===== src/rtl/cavlc_block_sequencer_if.sv =====
// Bundle of signals between the CAVLC block sequencer, its four syntax-element
// decoders, the shared bitstream shifter and the block-level requester.
// Ports: master = sequencer side, slave = environment (decoders/shifter/requester).
interface cavlc_block_sequencer_if;
   // block request / status
   logic       Start;
   logic [4:0] MaxNumCoeff;
   logic       Abort;
   logic       Busy;
   logic       BlkDone;
   logic       Error;
   // stage enables
   logic       CtEnable;
   logic       LvEnable;
   logic       TzEnable;
   logic       RbEnable;
   // per-stage shift requests
   logic [4:0] CtNumShift;
   logic [4:0] LvNumShift;
   logic [4:0] TzNumShift;
   logic [4:0] RbNumShift;
   logic       CtShiftEn;
   logic       LvShiftEn;
   logic       TzShiftEn;
   logic       RbShiftEn;
   // stage completion and results
   logic       CtDone;
   logic       LvDone;
   logic       TzDone;
   logic       RbDone;
   logic [4:0] CtTotalCoeff;
   logic [1:0] CtTrailingOnes;
   logic [3:0] TzTotalZeros;
   // latched block parameters
   logic [4:0] TotalCoeff;
   logic [1:0] TrailingOnes;
   logic [3:0] TotalZeros;
   // shared shifter port
   logic [4:0] NumShift;
   logic       ShiftEn;

   modport master (
      input  Start, MaxNumCoeff, Abort,
      input  CtNumShift, LvNumShift, TzNumShift, RbNumShift,
      input  CtShiftEn, LvShiftEn, TzShiftEn, RbShiftEn,
      input  CtDone, LvDone, TzDone, RbDone,
      input  CtTotalCoeff, CtTrailingOnes, TzTotalZeros,
      output Busy, BlkDone, Error,
      output CtEnable, LvEnable, TzEnable, RbEnable,
      output TotalCoeff, TrailingOnes, TotalZeros,
      output NumShift, ShiftEn
   );

   modport slave (
      output Start, MaxNumCoeff, Abort,
      output CtNumShift, LvNumShift, TzNumShift, RbNumShift,
      output CtShiftEn, LvShiftEn, TzShiftEn, RbShiftEn,
      output CtDone, LvDone, TzDone, RbDone,
      output CtTotalCoeff, CtTrailingOnes, TzTotalZeros,
      input  Busy, BlkDone, Error,
      input  CtEnable, LvEnable, TzEnable, RbEnable,
      input  TotalCoeff, TrailingOnes, TotalZeros,
      input  NumShift, ShiftEn
   );
endinterface


===== src/rtl/cavlc_block_sequencer.sv =====
// Sequences coeff_token -> levels -> total_zeros -> run_before for one CAVLC block,
// muxes the active stage onto the shared shifter, latches block parameters.
// Latency: Start -> CT enable next cycle; stage Done -> next enable next cycle (no gap).
// Backpressure: none; Start outside IDLE is dropped, stages hold until Done/timeout/Abort.
// Ports: Clk, nReset (async active-low), bus (master side of cavlc_block_sequencer_if).
module cavlc_block_sequencer #(
   parameter int TIMEOUT_CYCLES = 64
) (
   input logic                    Clk,
   input logic                    nReset,
   cavlc_block_sequencer_if.master bus
);

   localparam int CNT_W = (TIMEOUT_CYCLES > 1) ? $clog2(TIMEOUT_CYCLES) : 1;
   localparam logic [CNT_W-1:0] CNT_LAST = CNT_W'(TIMEOUT_CYCLES - 1);

   typedef enum logic [2:0] {
      S_IDLE, S_CT, S_LV, S_TZ, S_RB, S_FINISH, S_ERR
   } state_t;

   state_t           state_q, state_d;
   logic [4:0]       max_q, max_d;
   logic [4:0]       tc_q, tc_d;
   logic [1:0]       t1_q, t1_d;
   logic [3:0]       tz_q, tz_d;
   logic [CNT_W-1:0] cnt_q, cnt_d;

   logic             in_stage;
   logic             stage_done;
   logic [4:0]       num_shift;
   logic             shift_en;
   logic [5:0]       coeff_sum;

   always_ff @(posedge Clk or negedge nReset) begin
      if (!nReset) begin
         state_q <= S_IDLE;
         max_q   <= '0;
         tc_q    <= '0;
         t1_q    <= '0;
         tz_q    <= '0;
         cnt_q   <= '0;
      end else begin
         state_q <= state_d;
         max_q   <= max_d;
         tc_q    <= tc_d;
         t1_q    <= t1_d;
         tz_q    <= tz_d;
         cnt_q   <= cnt_d;
      end
   end

   always_comb begin
      state_d    = state_q;
      max_d      = max_q;
      tc_d       = tc_q;
      t1_d       = t1_q;
      tz_d       = tz_q;
      in_stage   = 1'b0;
      stage_done = 1'b0;
      num_shift  = '0;
      shift_en   = 1'b0;
      // 6-bit so that TotalZeros+TotalCoeff cannot wrap before the compare
      coeff_sum  = {2'b00, bus.TzTotalZeros} + {1'b0, tc_q};

      // select the active stage's shift request and completion flag
      unique case (state_q)
         S_CT: begin in_stage = 1'b1; stage_done = bus.CtDone; num_shift = bus.CtNumShift; shift_en = bus.CtShiftEn; end
         S_LV: begin in_stage = 1'b1; stage_done = bus.LvDone; num_shift = bus.LvNumShift; shift_en = bus.LvShiftEn; end
         S_TZ: begin in_stage = 1'b1; stage_done = bus.TzDone; num_shift = bus.TzNumShift; shift_en = bus.TzShiftEn; end
         S_RB: begin in_stage = 1'b1; stage_done = bus.RbDone; num_shift = bus.RbNumShift; shift_en = bus.RbShiftEn; end
         default: ;
      endcase

      unique case (state_q)
         S_IDLE: begin
            // Abort in IDLE blocks Start for that cycle
            if (bus.Start && !bus.Abort) begin
               state_d = S_CT;
               max_d   = bus.MaxNumCoeff;
               tc_d    = '0;
               t1_d    = '0;
               tz_d    = '0;
            end
         end
         S_FINISH, S_ERR: state_d = S_IDLE;
         default: begin
            // priority: Abort, then Done, then watchdog
            if (bus.Abort) begin
               state_d = S_IDLE;
            end else if (stage_done) begin
               unique case (state_q)
                  S_CT: begin
                     tc_d = bus.CtTotalCoeff;
                     t1_d = bus.CtTrailingOnes;
                     if (bus.CtTotalCoeff > max_q || {3'b000, bus.CtTrailingOnes} > bus.CtTotalCoeff)
                        state_d = S_ERR;
                     else if (bus.CtTotalCoeff == 5'd0)
                        state_d = S_FINISH;
                     else
                        state_d = S_LV;
                  end
                  S_LV: state_d = (tc_q == max_q) ? S_FINISH : S_TZ;
                  S_TZ: begin
                     tz_d = bus.TzTotalZeros;
                     if (coeff_sum > {1'b0, max_q})
                        state_d = S_ERR;
                     else if (bus.TzTotalZeros == 4'd0)
                        state_d = S_FINISH;
                     else
                        state_d = S_RB;
                  end
                  default: state_d = S_FINISH;
               endcase
            end else if (cnt_q == CNT_LAST) begin
               state_d = S_ERR;
            end
         end
      endcase

      // stage age: restarts on every state change, counts only while a stage waits
      if (state_d != state_q || !in_stage)
         cnt_d = '0;
      else
         cnt_d = cnt_q + CNT_W'(1);
   end

   assign bus.Busy         = (state_q != S_IDLE);
   assign bus.BlkDone      = (state_q == S_FINISH);
   assign bus.Error        = (state_q == S_ERR);
   assign bus.CtEnable     = (state_q == S_CT);
   assign bus.LvEnable     = (state_q == S_LV);
   assign bus.TzEnable     = (state_q == S_TZ);
   assign bus.RbEnable     = (state_q == S_RB);
   assign bus.NumShift     = num_shift;
   assign bus.ShiftEn      = shift_en;
   assign bus.TotalCoeff   = tc_q;
   assign bus.TrailingOnes = t1_q;
   assign bus.TotalZeros   = tz_q;

endmodule


===== src/flat_wrapper.sv =====
// flat-port wrapper written by rule: the top's interface ports become plain ports
module cavlc_block_sequencer_flat 
#(
   parameter int TIMEOUT_CYCLES = 64
)
  (Clk, nReset, bus_Start, bus_MaxNumCoeff, bus_Abort, bus_CtNumShift, bus_LvNumShift, bus_TzNumShift, bus_RbNumShift, bus_CtShiftEn, bus_LvShiftEn, bus_TzShiftEn, bus_RbShiftEn, bus_CtDone, bus_LvDone, bus_TzDone, bus_RbDone, bus_CtTotalCoeff, bus_CtTrailingOnes, bus_TzTotalZeros, bus_Busy, bus_BlkDone, bus_Error, bus_CtEnable, bus_LvEnable, bus_TzEnable, bus_RbEnable, bus_TotalCoeff, bus_TrailingOnes, bus_TotalZeros, bus_NumShift, bus_ShiftEn);
  cavlc_block_sequencer_if bus_i ();
  input logic Clk;
  input logic nReset;
  input wire logic [$bits(bus_i.Start)-1:0] bus_Start;
  input wire logic [$bits(bus_i.MaxNumCoeff)-1:0] bus_MaxNumCoeff;
  input wire logic [$bits(bus_i.Abort)-1:0] bus_Abort;
  input wire logic [$bits(bus_i.CtNumShift)-1:0] bus_CtNumShift;
  input wire logic [$bits(bus_i.LvNumShift)-1:0] bus_LvNumShift;
  input wire logic [$bits(bus_i.TzNumShift)-1:0] bus_TzNumShift;
  input wire logic [$bits(bus_i.RbNumShift)-1:0] bus_RbNumShift;
  input wire logic [$bits(bus_i.CtShiftEn)-1:0] bus_CtShiftEn;
  input wire logic [$bits(bus_i.LvShiftEn)-1:0] bus_LvShiftEn;
  input wire logic [$bits(bus_i.TzShiftEn)-1:0] bus_TzShiftEn;
  input wire logic [$bits(bus_i.RbShiftEn)-1:0] bus_RbShiftEn;
  input wire logic [$bits(bus_i.CtDone)-1:0] bus_CtDone;
  input wire logic [$bits(bus_i.LvDone)-1:0] bus_LvDone;
  input wire logic [$bits(bus_i.TzDone)-1:0] bus_TzDone;
  input wire logic [$bits(bus_i.RbDone)-1:0] bus_RbDone;
  input wire logic [$bits(bus_i.CtTotalCoeff)-1:0] bus_CtTotalCoeff;
  input wire logic [$bits(bus_i.CtTrailingOnes)-1:0] bus_CtTrailingOnes;
  input wire logic [$bits(bus_i.TzTotalZeros)-1:0] bus_TzTotalZeros;
  output wire logic [$bits(bus_i.Busy)-1:0] bus_Busy;
  output wire logic [$bits(bus_i.BlkDone)-1:0] bus_BlkDone;
  output wire logic [$bits(bus_i.Error)-1:0] bus_Error;
  output wire logic [$bits(bus_i.CtEnable)-1:0] bus_CtEnable;
  output wire logic [$bits(bus_i.LvEnable)-1:0] bus_LvEnable;
  output wire logic [$bits(bus_i.TzEnable)-1:0] bus_TzEnable;
  output wire logic [$bits(bus_i.RbEnable)-1:0] bus_RbEnable;
  output wire logic [$bits(bus_i.TotalCoeff)-1:0] bus_TotalCoeff;
  output wire logic [$bits(bus_i.TrailingOnes)-1:0] bus_TrailingOnes;
  output wire logic [$bits(bus_i.TotalZeros)-1:0] bus_TotalZeros;
  output wire logic [$bits(bus_i.NumShift)-1:0] bus_NumShift;
  output wire logic [$bits(bus_i.ShiftEn)-1:0] bus_ShiftEn;
  assign bus_i.Start = bus_Start;
  assign bus_i.MaxNumCoeff = bus_MaxNumCoeff;
  assign bus_i.Abort = bus_Abort;
  assign bus_i.CtNumShift = bus_CtNumShift;
  assign bus_i.LvNumShift = bus_LvNumShift;
  assign bus_i.TzNumShift = bus_TzNumShift;
  assign bus_i.RbNumShift = bus_RbNumShift;
  assign bus_i.CtShiftEn = bus_CtShiftEn;
  assign bus_i.LvShiftEn = bus_LvShiftEn;
  assign bus_i.TzShiftEn = bus_TzShiftEn;
  assign bus_i.RbShiftEn = bus_RbShiftEn;
  assign bus_i.CtDone = bus_CtDone;
  assign bus_i.LvDone = bus_LvDone;
  assign bus_i.TzDone = bus_TzDone;
  assign bus_i.RbDone = bus_RbDone;
  assign bus_i.CtTotalCoeff = bus_CtTotalCoeff;
  assign bus_i.CtTrailingOnes = bus_CtTrailingOnes;
  assign bus_i.TzTotalZeros = bus_TzTotalZeros;
  assign bus_Busy = bus_i.Busy;
  assign bus_BlkDone = bus_i.BlkDone;
  assign bus_Error = bus_i.Error;
  assign bus_CtEnable = bus_i.CtEnable;
  assign bus_LvEnable = bus_i.LvEnable;
  assign bus_TzEnable = bus_i.TzEnable;
  assign bus_RbEnable = bus_i.RbEnable;
  assign bus_TotalCoeff = bus_i.TotalCoeff;
  assign bus_TrailingOnes = bus_i.TrailingOnes;
  assign bus_TotalZeros = bus_i.TotalZeros;
  assign bus_NumShift = bus_i.NumShift;
  assign bus_ShiftEn = bus_i.ShiftEn;
  cavlc_block_sequencer #(.TIMEOUT_CYCLES(TIMEOUT_CYCLES)) u_core (.Clk(Clk), .nReset(nReset), .bus(bus_i));
endmodule

===== config.mk =====
export PLATFORM = ihp-sg13g2
export DESIGN_NAME = cavlc_block_sequencer_flat
export DESIGN_NICKNAME = d
export VERILOG_FILES = /design/src/rtl/cavlc_block_sequencer_if.sv /design/src/rtl/cavlc_block_sequencer.sv /design/src/flat_wrapper.sv
export SDC_FILE = /design/constraint.sdc
export NUM_CORES = 1
export LEC_CHECK = 0
export ABC_AREA = 1
export BUFFER_PORTS_ARGS = -buffer_cell sg13g2_buf_4
export CORE_MARGIN = 24
export CORE_UTILIZATION = 56
export CTS_CLUSTER_DIAMETER = 200
export CTS_CLUSTER_SIZE = 4
export DETAILED_ROUTE_END_ITERATION = 16
export PLACE_DENSITY = 0.92
export SLEW_MARGIN = 25
export SYNTH_ARGS = -nofsm -noshare
export SYNTH_HDL_FRONTEND = slang
export SYNTH_SLANG_ARGS = --single-unit

===== constraint.sdc =====
create_clock -name Clk -period 2.8 [get_ports Clk]
set_clock_uncertainty 0.15 [all_clocks]
set_input_delay 0.14 -clock Clk [delete_from_list [all_inputs] [get_ports Clk]]
set_output_delay 0.14 -clock Clk [all_outputs]
set_load 0.02 [all_outputs]

; After elaboration in Yosys (flattened, before gate mapping)
; Index checks and enable logic that the tools add are counted.
[totals]
regBits = 25
output_inout_bits = 24
[op_classes]
n_addsub = 2
n_lt_le_gt_ge = 3
eq_ne = 11
n_mux = 31
bitwise = 1
reduce_logical = 17
[ops]
columns = cell, count
row1 = 3-bit 2-to-1 mux, 8
row2 = 5-bit 2-to-1 mux, 4
row3 = 5-bit case mux with 4 select lines, 1
row4 = 4-bit 2-to-1 mux, 4
row5 = 5-bit case mux with 2 select lines, 1
row6 = 5-bit AND reduction, 2
row7 = "3-bit equality test, second input constant", 3
row8 = 3-bit case mux with 3 select lines, 1
row9 = 2-bit 2-to-1 mux, 4
row10 = 1-bit case mux with 4 select lines, 2
row11 = 4-bit case mux with 2 select lines, 1
row12 = 4-bit by 5-bit adder with 6-bit output, 1
row13 = "6-bit by 1-bit adder with 6-bit output, second input constant", 1
row14 = "3-bit by 2-bit equality test with 1-bit output, second input constant", 2
row15 = "6-bit equality test, second input constant", 1
row16 = 6-bit by 5-bit > comparator with 1-bit output, 1
row17 = 6-bit 2-to-1 mux, 1
row18 = 3-bit case mux with 2 select lines, 1
row19 = 2-bit nonzero test, 3
row20 = 5-bit equality test, 1
row21 = 2-bit by 5-bit > comparator with 1-bit output, 1
row22 = 5-bit > comparator, 1
row23 = 5-bit zero test, 1
row24 = 4-bit zero test, 1
row25 = 14 further kinds, 18

; Longest topological paths before layout
; Gate-level depths: netlist of the first run.
[logic_depth]
depth_word = 10
ltp_mapped = 16
mapped_depth_nobuf = 16

; Worst setup path before layout of the first run
; OpenSTA, ideal clock, no wires.
[synth_timing]
path_type = register to register
from = register u_core.state_q[2]
to = register u_core.tz_q[0], in the netlist u_core.bus.TotalZeros[0]
setup_ns = 0.127
arrival_time_ns = 1.288
setup_slack_ns = 1.235
path_stages_with_launch = 11
cell_sequence = dfrbpq_1 -> inv_2 -> nor3_2 -> nand2_2 -> nand2_2 -> nor2_2 -> o21ai_1 -> and4_1 -> buf_4 -> nand3_1 -> o21ai_1
[synth_between]
elab_chain_cells = 4
word_cells_on_any_way = 16
[synth_rtl]
columns = element, line_no
row1 = "start, declared", cavlc_block_sequencer.sv:21  ; state_t state_q, state_d;
row2 = "start signal, assigned", cavlc_block_sequencer.sv:43  ; state_q <= state_d;
row3 = 3-bit equality test, n/a
row4 = via bus_RbEnable, flat_wrapper.sv:34  ; output wire logic [$bits(bus_i.RbEnable)-1:0] bus_RbEnable;
row5 = 1-bit case mux with 4 select lines, cavlc_block_sequencer.sv:66  ; unique case (state_q)
row6 = 2-bit nonzero test (no line), n/a
row7 = 5-bit AND reduction (no line), n/a
row8 = "end signal, assigned", cavlc_block_sequencer.sv:47  ; tz_q <= tz_d;
row9 = "end, declared", cavlc_block_sequencer.sv:25  ; logic [3:0] tz_q, tz_d;
; The timed path passes the listed nets, and every way through them passes these cells.
; A chain may end at the register's enable or synchronous reset.

; Worst setup path after layout of the first run
[layout_timing]
from = register u_core.state_q[0]
to = register u_core.tc_q[2], in the netlist u_core.bus.TotalCoeff[2]
[layout_between]
elab_chain_cells = 4
word_cells_on_any_way = 16
[layout_rtl]
columns = element, line_no
row1 = 3-bit equality test (tied with other cells), cavlc_block_sequencer.sv:66
row2 = 1-bit case mux with 4 select lines / 2-bit OR reduction (equally long branches), n/a
row3 = 2-bit nonzero test (no line) / 1-bit inverter (equally long branches), n/a
row4 = 5-bit AND reduction (no line), n/a
row5 = "end signal, assigned", cavlc_block_sequencer.sv:45  ; tc_q <= tc_d;
row6 = "end, declared", cavlc_block_sequencer.sv:23  ; logic [4:0] tc_q, tc_d;
; Several ways; a longest one is shown, not always the timed one.

==> results of run 1 <==
[kinds of logic (layout without fill, tap and decap cells)]
family | Yosys count | after routing | share of synthesized area [%]
DFF | 25 | 25 | 37.9
and+or+nand+nor | 135 | 135 | 35.1
AOI/OAI and AO/OA | 43 | 43 | 12.9
xor gates and xnor gates | 8 | 8 | 3.59
buffers and inverters | 44 | 144 | 10.6
[worst max-delay path, cell delays in order (launching register included)]
cell and delay, ns:
dfrbpq_1 0.27, buf_1 0.18, inv_2 0.07, nor2_1 0.08, nand2_1 0.13, o21ai_1 0.14, nor2_2 0.10, o21ai_1 0.19
and2_1 0.20, buf_1 0.18, nand3_1 0.11, o21ai_1 0.05
[flip-flops by register name, indices dropped and copies added, names as in the netlist]
name and cells:
u_core.bus.TotalZeros 4, u_core.bus.TotalCoeff 5, u_core.max_q 5, u_core.state_q 3
u_core.cnt_q 6, u_core.bus.TrailingOnes 2
[per-layer routing]
metal,wire length [µm],vias up
Metal1,-,1065
Metal2,4450,915
Metal5,24,-
Metal4,615,4
Metal3,3640,117
[cells in the final DEF (no fill, tap or decap), types with 2 or more instances in the layout]
cell type	instances
o21ai_1	17
nor2_1	25
and2_1	3
nand2_1	49
inv_2	4
nor2_2	4
xor2_1	2
nor2b_1	3
nand2b_1	2
inv_1	36
a22oi_1	15
dfrbpq_1	25
buf_4	76
nand2_2	7
nand3_1	27
xnor2_1	6
a21oi_1	11
dlygate4sd3_1	17
nor3_1	8
nor4_1	2
buf_1	10
nand4_1	2
[final timing paths]
check / from / end
max in group asynchronous: nReset / u_core.max_q[1]
min in group asynchronous: nReset / u_core.state_q[2]
worst min register to register: u_core.cnt_q[0] / u_core.cnt_q[0]
worst max register to register: u_core.state_q[0] / u_core.bus.TotalCoeff[2]
worst max-delay path: u_core.state_q[0] / u_core.bus.TotalCoeff[2]
worst min-delay path: bus_Start / u_core.state_q[0]
[stage by stage]
step | worst slack [ns] | power (W) | hold slack [ns] | util [%]
2_1_floorplan | 1.24 | 0.000710 | 0.0870 | -
3_5_place_dp | 0.875 | 0.000827 | 0.136 | 77.5
6_report | 0.827 | 0.000988 | 0.102 | 84.2
3_3_place_gp | 0.890 | 0.000823 | 0.128 | 77.5
5_1_grt | 0.630 | 0.00103 | 0.0945 | 84.2
4_1_cts | 0.853 | 0.000981 | 0.0967 | 84.2
[area by class of cell]
cell class | count | area [µm²]
clock buffer | 5 | 72.6
clock inverter | 3 | 16.3
fill | 214 | 858
inverter | 38 | 227
multi-input combinational | 186 | 1670
sequential | 25 | 1220
timing repair buffer | 98 | 1380
[power by group through the flow]
stage | registers (W) | logic (W) | clock network, W
after floorplan | 0.000578 | 0.000132 | 0
after global placement | 0.000569 | 0.000253 | 0
after detailed placement | 0.000571 | 0.000257 | 0
after CTS | 0.000565 | 0.000273 | 0.000143
after global routing | 0.000571 | 0.000305 | 0.000156
final | 0.000567 | 0.000279 | 0.000142
==> summary.md, run 1 <==
| Metric | Value |
|---|---|
| Outcome | complete, no violations |
| DP Wirelength | 6660 µm |
| Vias in the first global route | 2014 |
| Yosys warnings | 1 |
| Post-synth design cell area | 0.00323 mm² |
| Core Footprint | 0.00545 mm² |
| Final setup violation count | 0 |
| Placed inst area | 0.00422 mm² |
| Max_slew headroom | 85.5% |
| Top cell types by occurrence after synthesis | 49 x nand2_1, 33 x inv_1, 27 x nand3_1 |
| Dominant synthesized flop cell | dfrbpq_1 |
| Number of standard cells after synthesis | 255 |
| Pins over their fanout limit | 0 |
| GR Util All Layers | 7.80% |
| Unique masters post-synth | 28 |
| Library cell with the highest instance count after synthesis | nand2_1 |
| Initial cell density of the core | 59.4% |
| Floorplan die width | 124 µm |
| Share of total power in the clock network | 14.3% |
| DR vias | 2101 |
| Post-synth net total | 303 |
| Least-Margin Pin Slew | 0.364 ns |
| Via-per-instance ratio | 5.92 |
| Sequential share of power | 57.4% |
| Fraction of power consumed by combinational cells | 28.3% |
| Metal3 routing resource usage after global routing | 11.4% |
| Buffer count from post-CTS setup fixing | 0 |
| Max-capacitance violation count | 0 |
| GR Util Metal2 | 20.6% |
| Max-slew violation count | 0 |
| Final Hold Fails | 0 |
| Sequential-to-total area share from yosys stat | 37.9% |
| Power per unit of standard cell area | 215 mW/mm² |
| Wire length of the first global-routing pass | 13600 µm |
| Setup repair after global routing missed its margin | false |
| HP Class | input port to register |
| Worst reg-to-reg path cell count | 11 |
| Clock Tree Root | buf_4 |
| CTS buffer count | 5 |
| Area share of the largest cell type after synthesis | 37.9% |
| Seq cells post-synth | 25 |
| Detailed-route wire length per cell | 24.6 µm |
| Hold path cells | 3 |
| Kind of start point of the critical path | register |
| Total congestion overflow | 0 |
| Placed Instances | 330 |
| Pre-antenna DRT Iters | 4 |
| Post-CTS clock slew at the launch and capture registers of the worst setup and hold paths | 0.05 ns |
| Leakage | 94.8 nW |
| Buffer depth of the longest clock path | 2 |
| Port Buf Inserts | 71 |
| Nets@finish | 402 |
| Design area | 0.00459 mm² |
| Portion of the clock cycle consumed by the worst path in the final layout | 70.5% |
| Internal power consumption | 0.000741 W |
| Resized Gates After CTS | 0 |
| Clock sink total | 25 |
| Share of layout cells above drive strength 1 | 26.2% |
| Mean cell area of the mapped netlist | 12.7 µm² |
| CP arrival | 1.89 ns |
| Busiest grt layer | Metal2 |
| Switching power as a share of total power | 25.0% |
| Antenna diode count | 0 |
| # IOs | 72 |
| Post-route ant nets | 0 |
| Net switching power | 0.000247 W |
| Clock tree from TritonCTS | done |
| Required time reported for the critical path endpoint | 2.71 ns |
| Number of buffers inserted by hold repair at cts | 17 |
| Final wirelength | 8740 µm |
| RePlAce Congestion | 0.566 |
| Pin count of the biggest net entering global routing | 9 |
| Class of the most critical setup path | register to register |
| Largest voltage drop on the vdd net | 3090 µV |
| DRC errors left | 0 |
| Non-filler instance count after layout | 355 |
| Grt Metal4 use | 0.298% |
| Cell taking the most area after synthesis | dfrbpq_1 |
| Worst skew pair latency | 0.19 ns |
| Number of H-tree levels | 2 |
| Max frequency | 507 MHz |
| Slack of the worst reg-to-reg path | 0.83 ns |
| Time the final worst path needs with I/O delays and setup | 1.97 ns |
| Area grow syn2layout | 41.9% |
| Site row count | 19 |
| Number of antenna violations at the first check in global routing | 0 |
| Total die area | 0.0154 mm² |
| Biggest area contributors in the synthesized netlist | dfrbpq_1 38%, nand2_1 11%, nand3_1 7.6% |
| Number of tapcells | 0 |
| CP Max Fanout | 8 |
| Element type at the critical path end | register |
| Final sum of negative setup slack | 0 ns |
| Violation count after the first detailed-route iteration | 204 |
| Die Y-Extent | 124 µm |
No activity file was read; power rests on OpenSTA's default activity.
==> run 2: changes to the inputs <==
--- a/config.mk
+++ b/config.mk
@@ -8,11 +8,11 @@
 export ABC_AREA = 1
 export BUFFER_PORTS_ARGS = -buffer_cell sg13g2_buf_4
 export CORE_MARGIN = 24
-export CORE_UTILIZATION = 56
+export CORE_UTILIZATION = 52
 export CTS_CLUSTER_DIAMETER = 200
 export CTS_CLUSTER_SIZE = 4
 export DETAILED_ROUTE_END_ITERATION = 16
-export PLACE_DENSITY = 0.92
+export PLACE_DENSITY = 0.86
 export SLEW_MARGIN = 25
 export SYNTH_ARGS = -nofsm -noshare
 export SYNTH_HDL_FRONTEND = slang
==> constraint.sdc (replaced) <==
create_clock -name Clk -period 1.9 [get_ports Clk]
set_clock_uncertainty 0.15 [all_clocks]
set_input_delay 0.095 -clock Clk [delete_from_list [all_inputs] [get_ports Clk]]
set_output_delay 0.095 -clock Clk [all_outputs]
set_load 0.02 [all_outputs]
==> run 2 against run 1 <==
Sequential share of layout area fell by 0.27 points. Sequential power rose by 47%. First-iteration DRC count fell by 49%. Die area rose by 4.7%.
==> summary.md, run 2 (synthesis results as in run 1) <==
| Metric | Value |
|---|---|
| Outcome | complete, no violations |
| Design area | 0.00464 mm² (+1.2%) |
| Largest voltage drop on the vdd net | 4080 µV (+32%) |
| Floorplan die width | 127 µm (+2.3%) |
| CTS buffer count | 5 (unchanged) |
| Site row count | 20 (+1) |
| Time the final worst path needs with I/O delays and setup | 1.75 ns |
| Fraction of the core area covered by cells at the end of the flow | 78.0% (-6.2 points) |
| Pwr Total | 0.00147 W (+49%) |
| DP Wirelength | 6800 µm (+2.1%) |
| Element type at the critical path end | register |
| Slack of the worst reg-to-reg path | 0.17 ns (-0.66 ns) |
| Clock sink total | 25 (unchanged) |
| Max frequency | 571 MHz |
| Crit-path cells | dlygate4sd3_1 > buf_4 > nand2_2 > o21ai_1 > nand2_1 > nand3_1 > nand2_1 > nand2_1 > nand3_1 > nand3_1 > nand2_1 > nand2_1 > nand2_1 > nand2_1 > nand3_1 > buf_4 > nor3_1 |
| Leakage | 123 nW (+30%) |
| Max_slew headroom | 90.6% (+5.1 points) |
| Register bank with the most flops | u_core.cnt_q |
| Clock Tree Root | buf_4 |
| Max-slew violation count | 0 (unchanged) |
| Fill cell total of the finished layout | 258 (+21%) |
| GR Util All Layers | 7.37% (-0.43 points) |
| Post-route ant nets | 0 (unchanged) |
| Worst reg-to-reg path cell count | 9 (-2) |
| Critical Path Stages | 17 (+6) |
| Core Footprint | 0.00595 mm² (+9.3%) |
| Number of tapcells | 0 (unchanged) |
| Endpoint of the worst setup timing path | u_core.cnt_q[4] |
| Power per unit of standard cell area | 316 mW/mm² (+47%) |
| DR vias | 2028 (-3.5%) |
| Share of layout cells above drive strength 1 | 26.9% (+0.75 points) |
| Kind of start point of the critical path | input port |
| Placed inst area | 0.00425 mm² (+0.56%) |
| Total die area | 0.0161 mm² (+4.7%) |
| DRC errors left | 0 (unchanged) |
| Detailed-route wire length per cell | 23.2 µm (-5.6%) |
| Sequential share of power | 56.7% (-0.7 points) |
| Final wirelength | 8360 µm (-4.3%) |
| Launch instance of the worst register-to-register path | u_core.state_q[1] |
| Number of flip-flops in the largest register | 6 (unchanged) |
| Pre-antenna DRT Iters | 4 (unchanged) |
| CP startpoint | bus_TzTotalZeros[0] |
| Number of H-tree levels | 2 (unchanged) |
| RePlAce Congestion | 0.586 (+3.5%) |
| RR Endpoint | u_core.bus.TotalZeros[2] |
| Final Hold Fails | 0 (unchanged) |
| # IOs | 72 (unchanged) |
| CP arrival | 1.66 ns (-0.23 ns) |
| Violation count after the first detailed-route iteration | 104 (-49%) |
| Wire length of the first global-routing pass | 13200 µm (-2.9%) |
| Net switching power | 0.000369 W (+49%) |
| Area grow syn2layout | 43.6% |
| Switching power as a share of total power | 25.1% (+0.081 points) |
| CP Max Fanout | 6 (-2) |
| Total congestion overflow | 0 (unchanged) |
| Die Y-Extent | 127 µm (+2.3%) |
| Pins over their fanout limit | 0 (unchanged) |
| HP Start | bus_Abort |
| Largest stage delay on the critical path | 0.36 ns (+0.09 ns) |
| Internal power consumption | 0.00110 W (+49%) |
| Final setup violation count | 0 (unchanged) |
| Share of total power in the clock network | 14.9% (+0.6 points) |
| Nets@finish | 407 (+1.2%) |
| Via-per-instance ratio | 5.63 (-4.8%) |
| Portion of the clock cycle consumed by the worst path in the final layout | 92.2% |
| Most frequent CP cell | nand2_1 |
| Class of the most critical setup path | input port to register |
| Antenna diode count | 0 (unchanged) |
| Initial cell density of the core | 54.3% (-5.0 points) |
| Cell with the biggest individual delay on the critical path | dlygate4sd3_1 |
| Fraction of power consumed by combinational cells | 28.4% (about the same) |
| Commonest cells after routing, fill and taps aside | 78 x buf_4, 49 x nand2_1, 36 x inv_1 |
| Required time reported for the critical path endpoint | 1.81 ns (-0.90 ns) |
| Clock tree from TritonCTS | done |
| HP Class | input port to register |
| Combined buffer and inverter count along the critical path | 3 (unchanged) |
| Worst skew pair latency | 0.20 ns (about the same) |
| Cell family contributing the most delay on the critical path | simple AND/OR/NAND/NOR gates |
| Port Buf Inserts | 71 (unchanged) |
| Max-capacitance violation count | 0 (unchanged) |
| Buffer depth of the longest clock path | 2 (unchanged) |
| Least-Margin Pin Slew | 0.237 ns (-0.127 ns) |
| Pin count of the biggest net entering global routing | 9 (unchanged) |
| Number of antenna violations at the first check in global routing | 0 (unchanged) |
| Post-CTS clock slew at the launch and capture registers of the worst setup and hold paths | 0.05 ns (about the same) |
| Vias in the first global route | 2104 (+4.5%) |
| Commonest non-fill, non-tap cell in the layout | buf_4 |
## run 2: what timing repair did
action,in CTS,in global routing
resized for setup,0,1
endpoints found under the hold margin,18,0
setup endpoints to repair,0,9
hold buffers,17,0
setup buffers,0,2
## run 2: area by class of cell
cell class / instances / area (µm²) / area share, %
multi-input combinational: 186 / 1670 / 35.9
clock inverter: 3 / 16.3 / 0.352
sequential: 25 / 1230 / 26.4
timing repair buffer: 103 / 1430 / 30.9
inverter: 38 / 227 / 4.88
clock buffer: 5 / 72.6 / 1.56
## run 2: per-stage QoR
stage | hold WS, ns | setup TNS [ns] | cells | setup WS [ns]
after floorplan | 0.0420 | 0 | 255 | 0.335
after CTS | 0.0910 | 0 | 358 | 0.109
final | 0.0964 | 0 | 360 | 0.149
after detailed placement | 0.126 | 0 | 333 | 0.140
after global placement | 0.120 | 0 | 333 | 0.144
after global routing | 0.116 | -0.0688 | 360 | -0.0169
## run 2: worst min path at each step
stage                                  to  cells past startpoint  slack [ns]
3_5_place_dp            u_core.state_q[2]                      1        0.13
5_1_grt                   u_core.max_q[4]                      4        0.12
3_3_place_gp   u_core.bus.TrailingOnes[0]                      3        0.12
2_1_floorplan    u_core.bus.TotalCoeff[0]                      0        0.04
6_report                u_core.state_q[2]                      6         0.1
4_1_cts                 u_core.state_q[2]                      6        0.09
## run 2: power by group through the flow
stage	Sequential (W)	Combinational (W)	Clock, W
2_1_floorplan	0.000852	0.000195	0
4_1_cts	0.000832	0.000407	0.000220
3_3_place_gp	0.000840	0.000376	0
3_5_place_dp	0.000842	0.000384	0
6_report	0.000832	0.000418	0.000219
5_1_grt	0.000838	0.000458	0.000240
## run 2: worst min-delay path, delay by kind of cell
family	cells	cell delay, ns
simple gates	3	0.19
buf+inv	3	0.13
## run 2: routing by layer
metal | track usage (%) | vias to the layer above | routed length (µm)
Metal1 | - | 1069 | -
Metal2 | 17.2 | 902 | 4030
Metal3 | 12.7 | 57 | 4050
Metal4 | 0.0585 | 0 | 280
Metal5 | 0 | - | 0
==> run 3: changes to the inputs <==
--- a/config.mk
+++ b/config.mk
@@ -8,11 +8,11 @@
 export ABC_AREA = 1
 export BUFFER_PORTS_ARGS = -buffer_cell sg13g2_buf_4
 export CORE_MARGIN = 24
-export CORE_UTILIZATION = 52
+export CORE_UTILIZATION = 47
 export CTS_CLUSTER_DIAMETER = 200
 export CTS_CLUSTER_SIZE = 4
 export DETAILED_ROUTE_END_ITERATION = 16
-export PLACE_DENSITY = 0.86
+export PLACE_DENSITY = 0.83
 export SLEW_MARGIN = 25
 export SYNTH_ARGS = -nofsm -noshare
 export SYNTH_HDL_FRONTEND = slang
==> constraint.sdc (replaced) <==
create_clock -name Clk -period 1.45 [get_ports Clk]
set_clock_uncertainty 0.15 [all_clocks]
set_input_delay 0.0725 -clock Clk [delete_from_list [all_inputs] [get_ports Clk]]
set_output_delay 0.0725 -clock Clk [all_outputs]
set_load 0.02 [all_outputs]
==> run 3 against run 2 <==
Die area grew 6.5%. First-iteration DRC count grew 50%. The run now ends with setup timing unresolved. Hold slack lost 0.058 ns. Total power grew 41%. Design area grew 14%.
==> summary.md, run 3 (synthesis results as in run 1) <==
| Metric | Value |
|---|---|
| Outcome | complete, but fails checks |
| Failing checks | setup timing |
| Port Buf Inserts | 71 (unchanged) |
| Nets@finish | 475 (+17%) |
| Setup repair after global routing missed its margin | true |
| Total die area | 0.0171 mm² (+6.5%) |
| Class of the most critical setup path | register to register |
| Clock sink total | 25 (unchanged) |
| Final setup violation count | 15 (+15) |
| Core Footprint | 0.00655 mm² (+10%) |
| Worst-case setup margin in the final layout | -0.117 ns (-0.266 ns) |
| Largest voltage drop on the vdd net | 4190 µV (+2.8%) |
| Buffer depth of the longest clock path | 2 (unchanged) |
| Total congestion overflow | 0 (unchanged) |
| CTS buffer count | 5 (unchanged) |
| Detailed-route wire length per cell | 22.8 µm (-1.7%) |
| Flip-flop and latch area | 0.00124 mm² (+1.0%) |
| Via-per-instance ratio | 5.47 (-2.8%) |
| Number of H-tree levels | 2 (unchanged) |
| Wire length of the first global-routing pass | 14800 µm (+12%) |
| Required time reported for the critical path endpoint | 1.37 ns (-0.44 ns) |
| Final wirelength | 9770 µm (+17%) |
| Clock tree from TritonCTS | done |
| Fraction of the core area covered by cells at the end of the flow | 80.9% (+2.9 points) |
| Leakage | 130 nW (+5.7%) |
| Area grow syn2layout | 63.9% |
| Die Y-Extent | 131 µm (+3.2%) |
| Commonest non-fill, non-tap cell in the layout | buf_4 |
| Pins over their fanout limit | 0 (unchanged) |
| Element type at the critical path end | register |
| Pre-antenna DRT Iters | 4 (unchanged) |
| Max frequency | 638 MHz |
| Fill cell total of the finished layout | 263 (+1.9%) |
| DRC errors left | 0 (unchanged) |
| Number of antenna violations at the first check in global routing | 0 (unchanged) |
| Post-CTS clock slew at the launch and capture registers of the worst setup and hold paths | 0.05 ns (about the same) |
| Floorplan die width | 131 µm (+3.2%) |
| Number of flip-flops in the largest register | 6 (unchanged) |
| Violation count after the first detailed-route iteration | 156 (+50%) |
| Antenna diode count | 0 (unchanged) |
| Area of combinational cells with multiple inputs | 0.00179 mm² (+7.5%) |
| Number of tapcells | 0 (unchanged) |
| Placed Instances | 393 (+18%) |
| Initial cell density of the core | 49.3% (-5.0 points) |
| Least-Margin Pin Slew | 0.189 ns (-0.0481 ns) |
| Worst skew pair latency | 0.19 ns (about the same) |
| Register bank with the most flops | u_core.cnt_q |
| DP Wirelength | 7430 µm (+9.4%) |
| CP arrival | 1.49 ns (-0.17 ns) |
| CP Max Fanout | 6 (unchanged) |
| Power per unit of standard cell area | 392 mW/mm² (+24%) |
| Max-capacitance violation count | 0 (unchanged) |
| # IOs | 72 (unchanged) |
| Max_slew headroom | 92.5% (+1.9 points) |
| Share of layout cells above drive strength 1 | 32.2% (+5.3 points) |
| Non-filler instance count after layout | 428 (+19%) |
| Final Hold Fails | 0 (unchanged) |
| GR Util All Layers | 7.52% (+0.15 points) |
| Kind of start point of the critical path | register |
| Max-slew violation count | 0 (unchanged) |
| Site row count | 21 (+5.0%) |
| DR vias | 2343 (+16%) |
| HP Class | input port to register |
| Clock Tree Root | buf_4 |
| Pin count of the biggest net entering global routing | 9 (unchanged) |
| Portion of the clock cycle consumed by the worst path in the final layout | 108% |
| RePlAce Congestion | 0.590 (+0.75%) |
| Commonest cells after routing, fill and taps aside | 78 x buf_4, 77 x buf_1, 39 x nand2_1 |
| Vias in the first global route | 2281 (+8.4%) |
| Post-route ant nets | 0 (unchanged) |
| Time the final worst path needs with I/O delays and setup | 1.57 ns |
[run 3: repair_timing]
action / CTS / global route
gates resized for setup: 18 / 18
hold endpoints to repair: 19 / 0
pin swaps: 14 / 17
setup endpoints to repair: 16 / 19
setup buffers: 6 / 6
hold buffers: 16 / 0
[run 3: cell type report]
type                            instances  share of cell area (%)
Clock buffer                            5                    1.37
Clock inverter                          3                   0.308
Inverter                               38                    4.52
Multi-Input combinational cell        186                    33.8
Sequential cell                        25                    23.4
Timing Repair Buffer                  171                    36.6
[run 3: per-layer routing]
| layer | track usage [%] | share of wire, % | vias up | routed length (µm) |
|---|---|---|---|---|
| Metal1 | - | - | 1207 | - |
| Metal4 | 0 | 4.5 | 0 | 436 |
| Metal3 | 12.6 | 47 | 80 | 4550 |
| Metal2 | 18.1 | 49 | 1056 | 4790 |
| Metal5 | 0 | 0 | - | 0 |
[run 3: worst paths after layout]
check,startpoint,slack [ns],depth (start not counted),to
worst max-delay path,u_core.bus.TotalCoeff[1],-0.12,15,u_core.cnt_q[0]
worst min-delay path,bus_TzTotalZeros[0],0.04,4,u_core.bus.TotalZeros[0]
worst max register to register,u_core.bus.TotalCoeff[1],-0.12,15,u_core.cnt_q[0]
worst min register to register,u_core.bus.TotalZeros[2],0.16,2,u_core.bus.TotalZeros[2]
max in group asynchronous,nReset,0.59,3,u_core.bus.TotalCoeff[4]
min in group asynchronous,nReset,0.31,2,u_core.cnt_q[5]
[run 3: critical path: stages, from the launching register on]
cell and delay (ns):
dfrbpq_2 0.22, nor2_2 0.04, o21ai_1 0.13, nand2_1 0.10, nand2_1 0.04, nand2_1 0.06, nand2b_1 0.05, nand3_1 0.11
nand3_1 0.06, nand2_1 0.06, nand2_2 0.05, nand2_2 0.06, nand2_2 0.04, nand3_1 0.07, buf_4 0.11, nor3_2 0.08
[run 3: power breakdown]
group | total (W) | switching, W | internal [W]
Clock | 0.000296 | 0.000162 | 0.000134
Combinational | 0.000694 | 0.000352 | 0.000342
Sequential | 0.00109 | 0.0000408 | 0.00105
[run 3: stage by stage]
step / power [W] / setup WS [ns] / instance area, µm² / hold WS [ns] / setup TNS [ns]
2_1_floorplan: 0.00138 / -0.0876 / 3260 / 0.0195 / -0.958
3_3_place_gp: 0.00167 / -0.0612 / 4720 / 0.100 / -0.488
3_5_place_dp: 0.00169 / -0.134 / 4720 / 0.102 / -0.951
4_1_cts: 0.00202 / -0.0764 / 5190 / 0.0266 / -0.447
5_1_grt: 0.00218 / -0.231 / 5300 / 0.0540 / -2.67
6_report: 0.00208 / -0.117 / 5300 / 0.0387 / -0.957
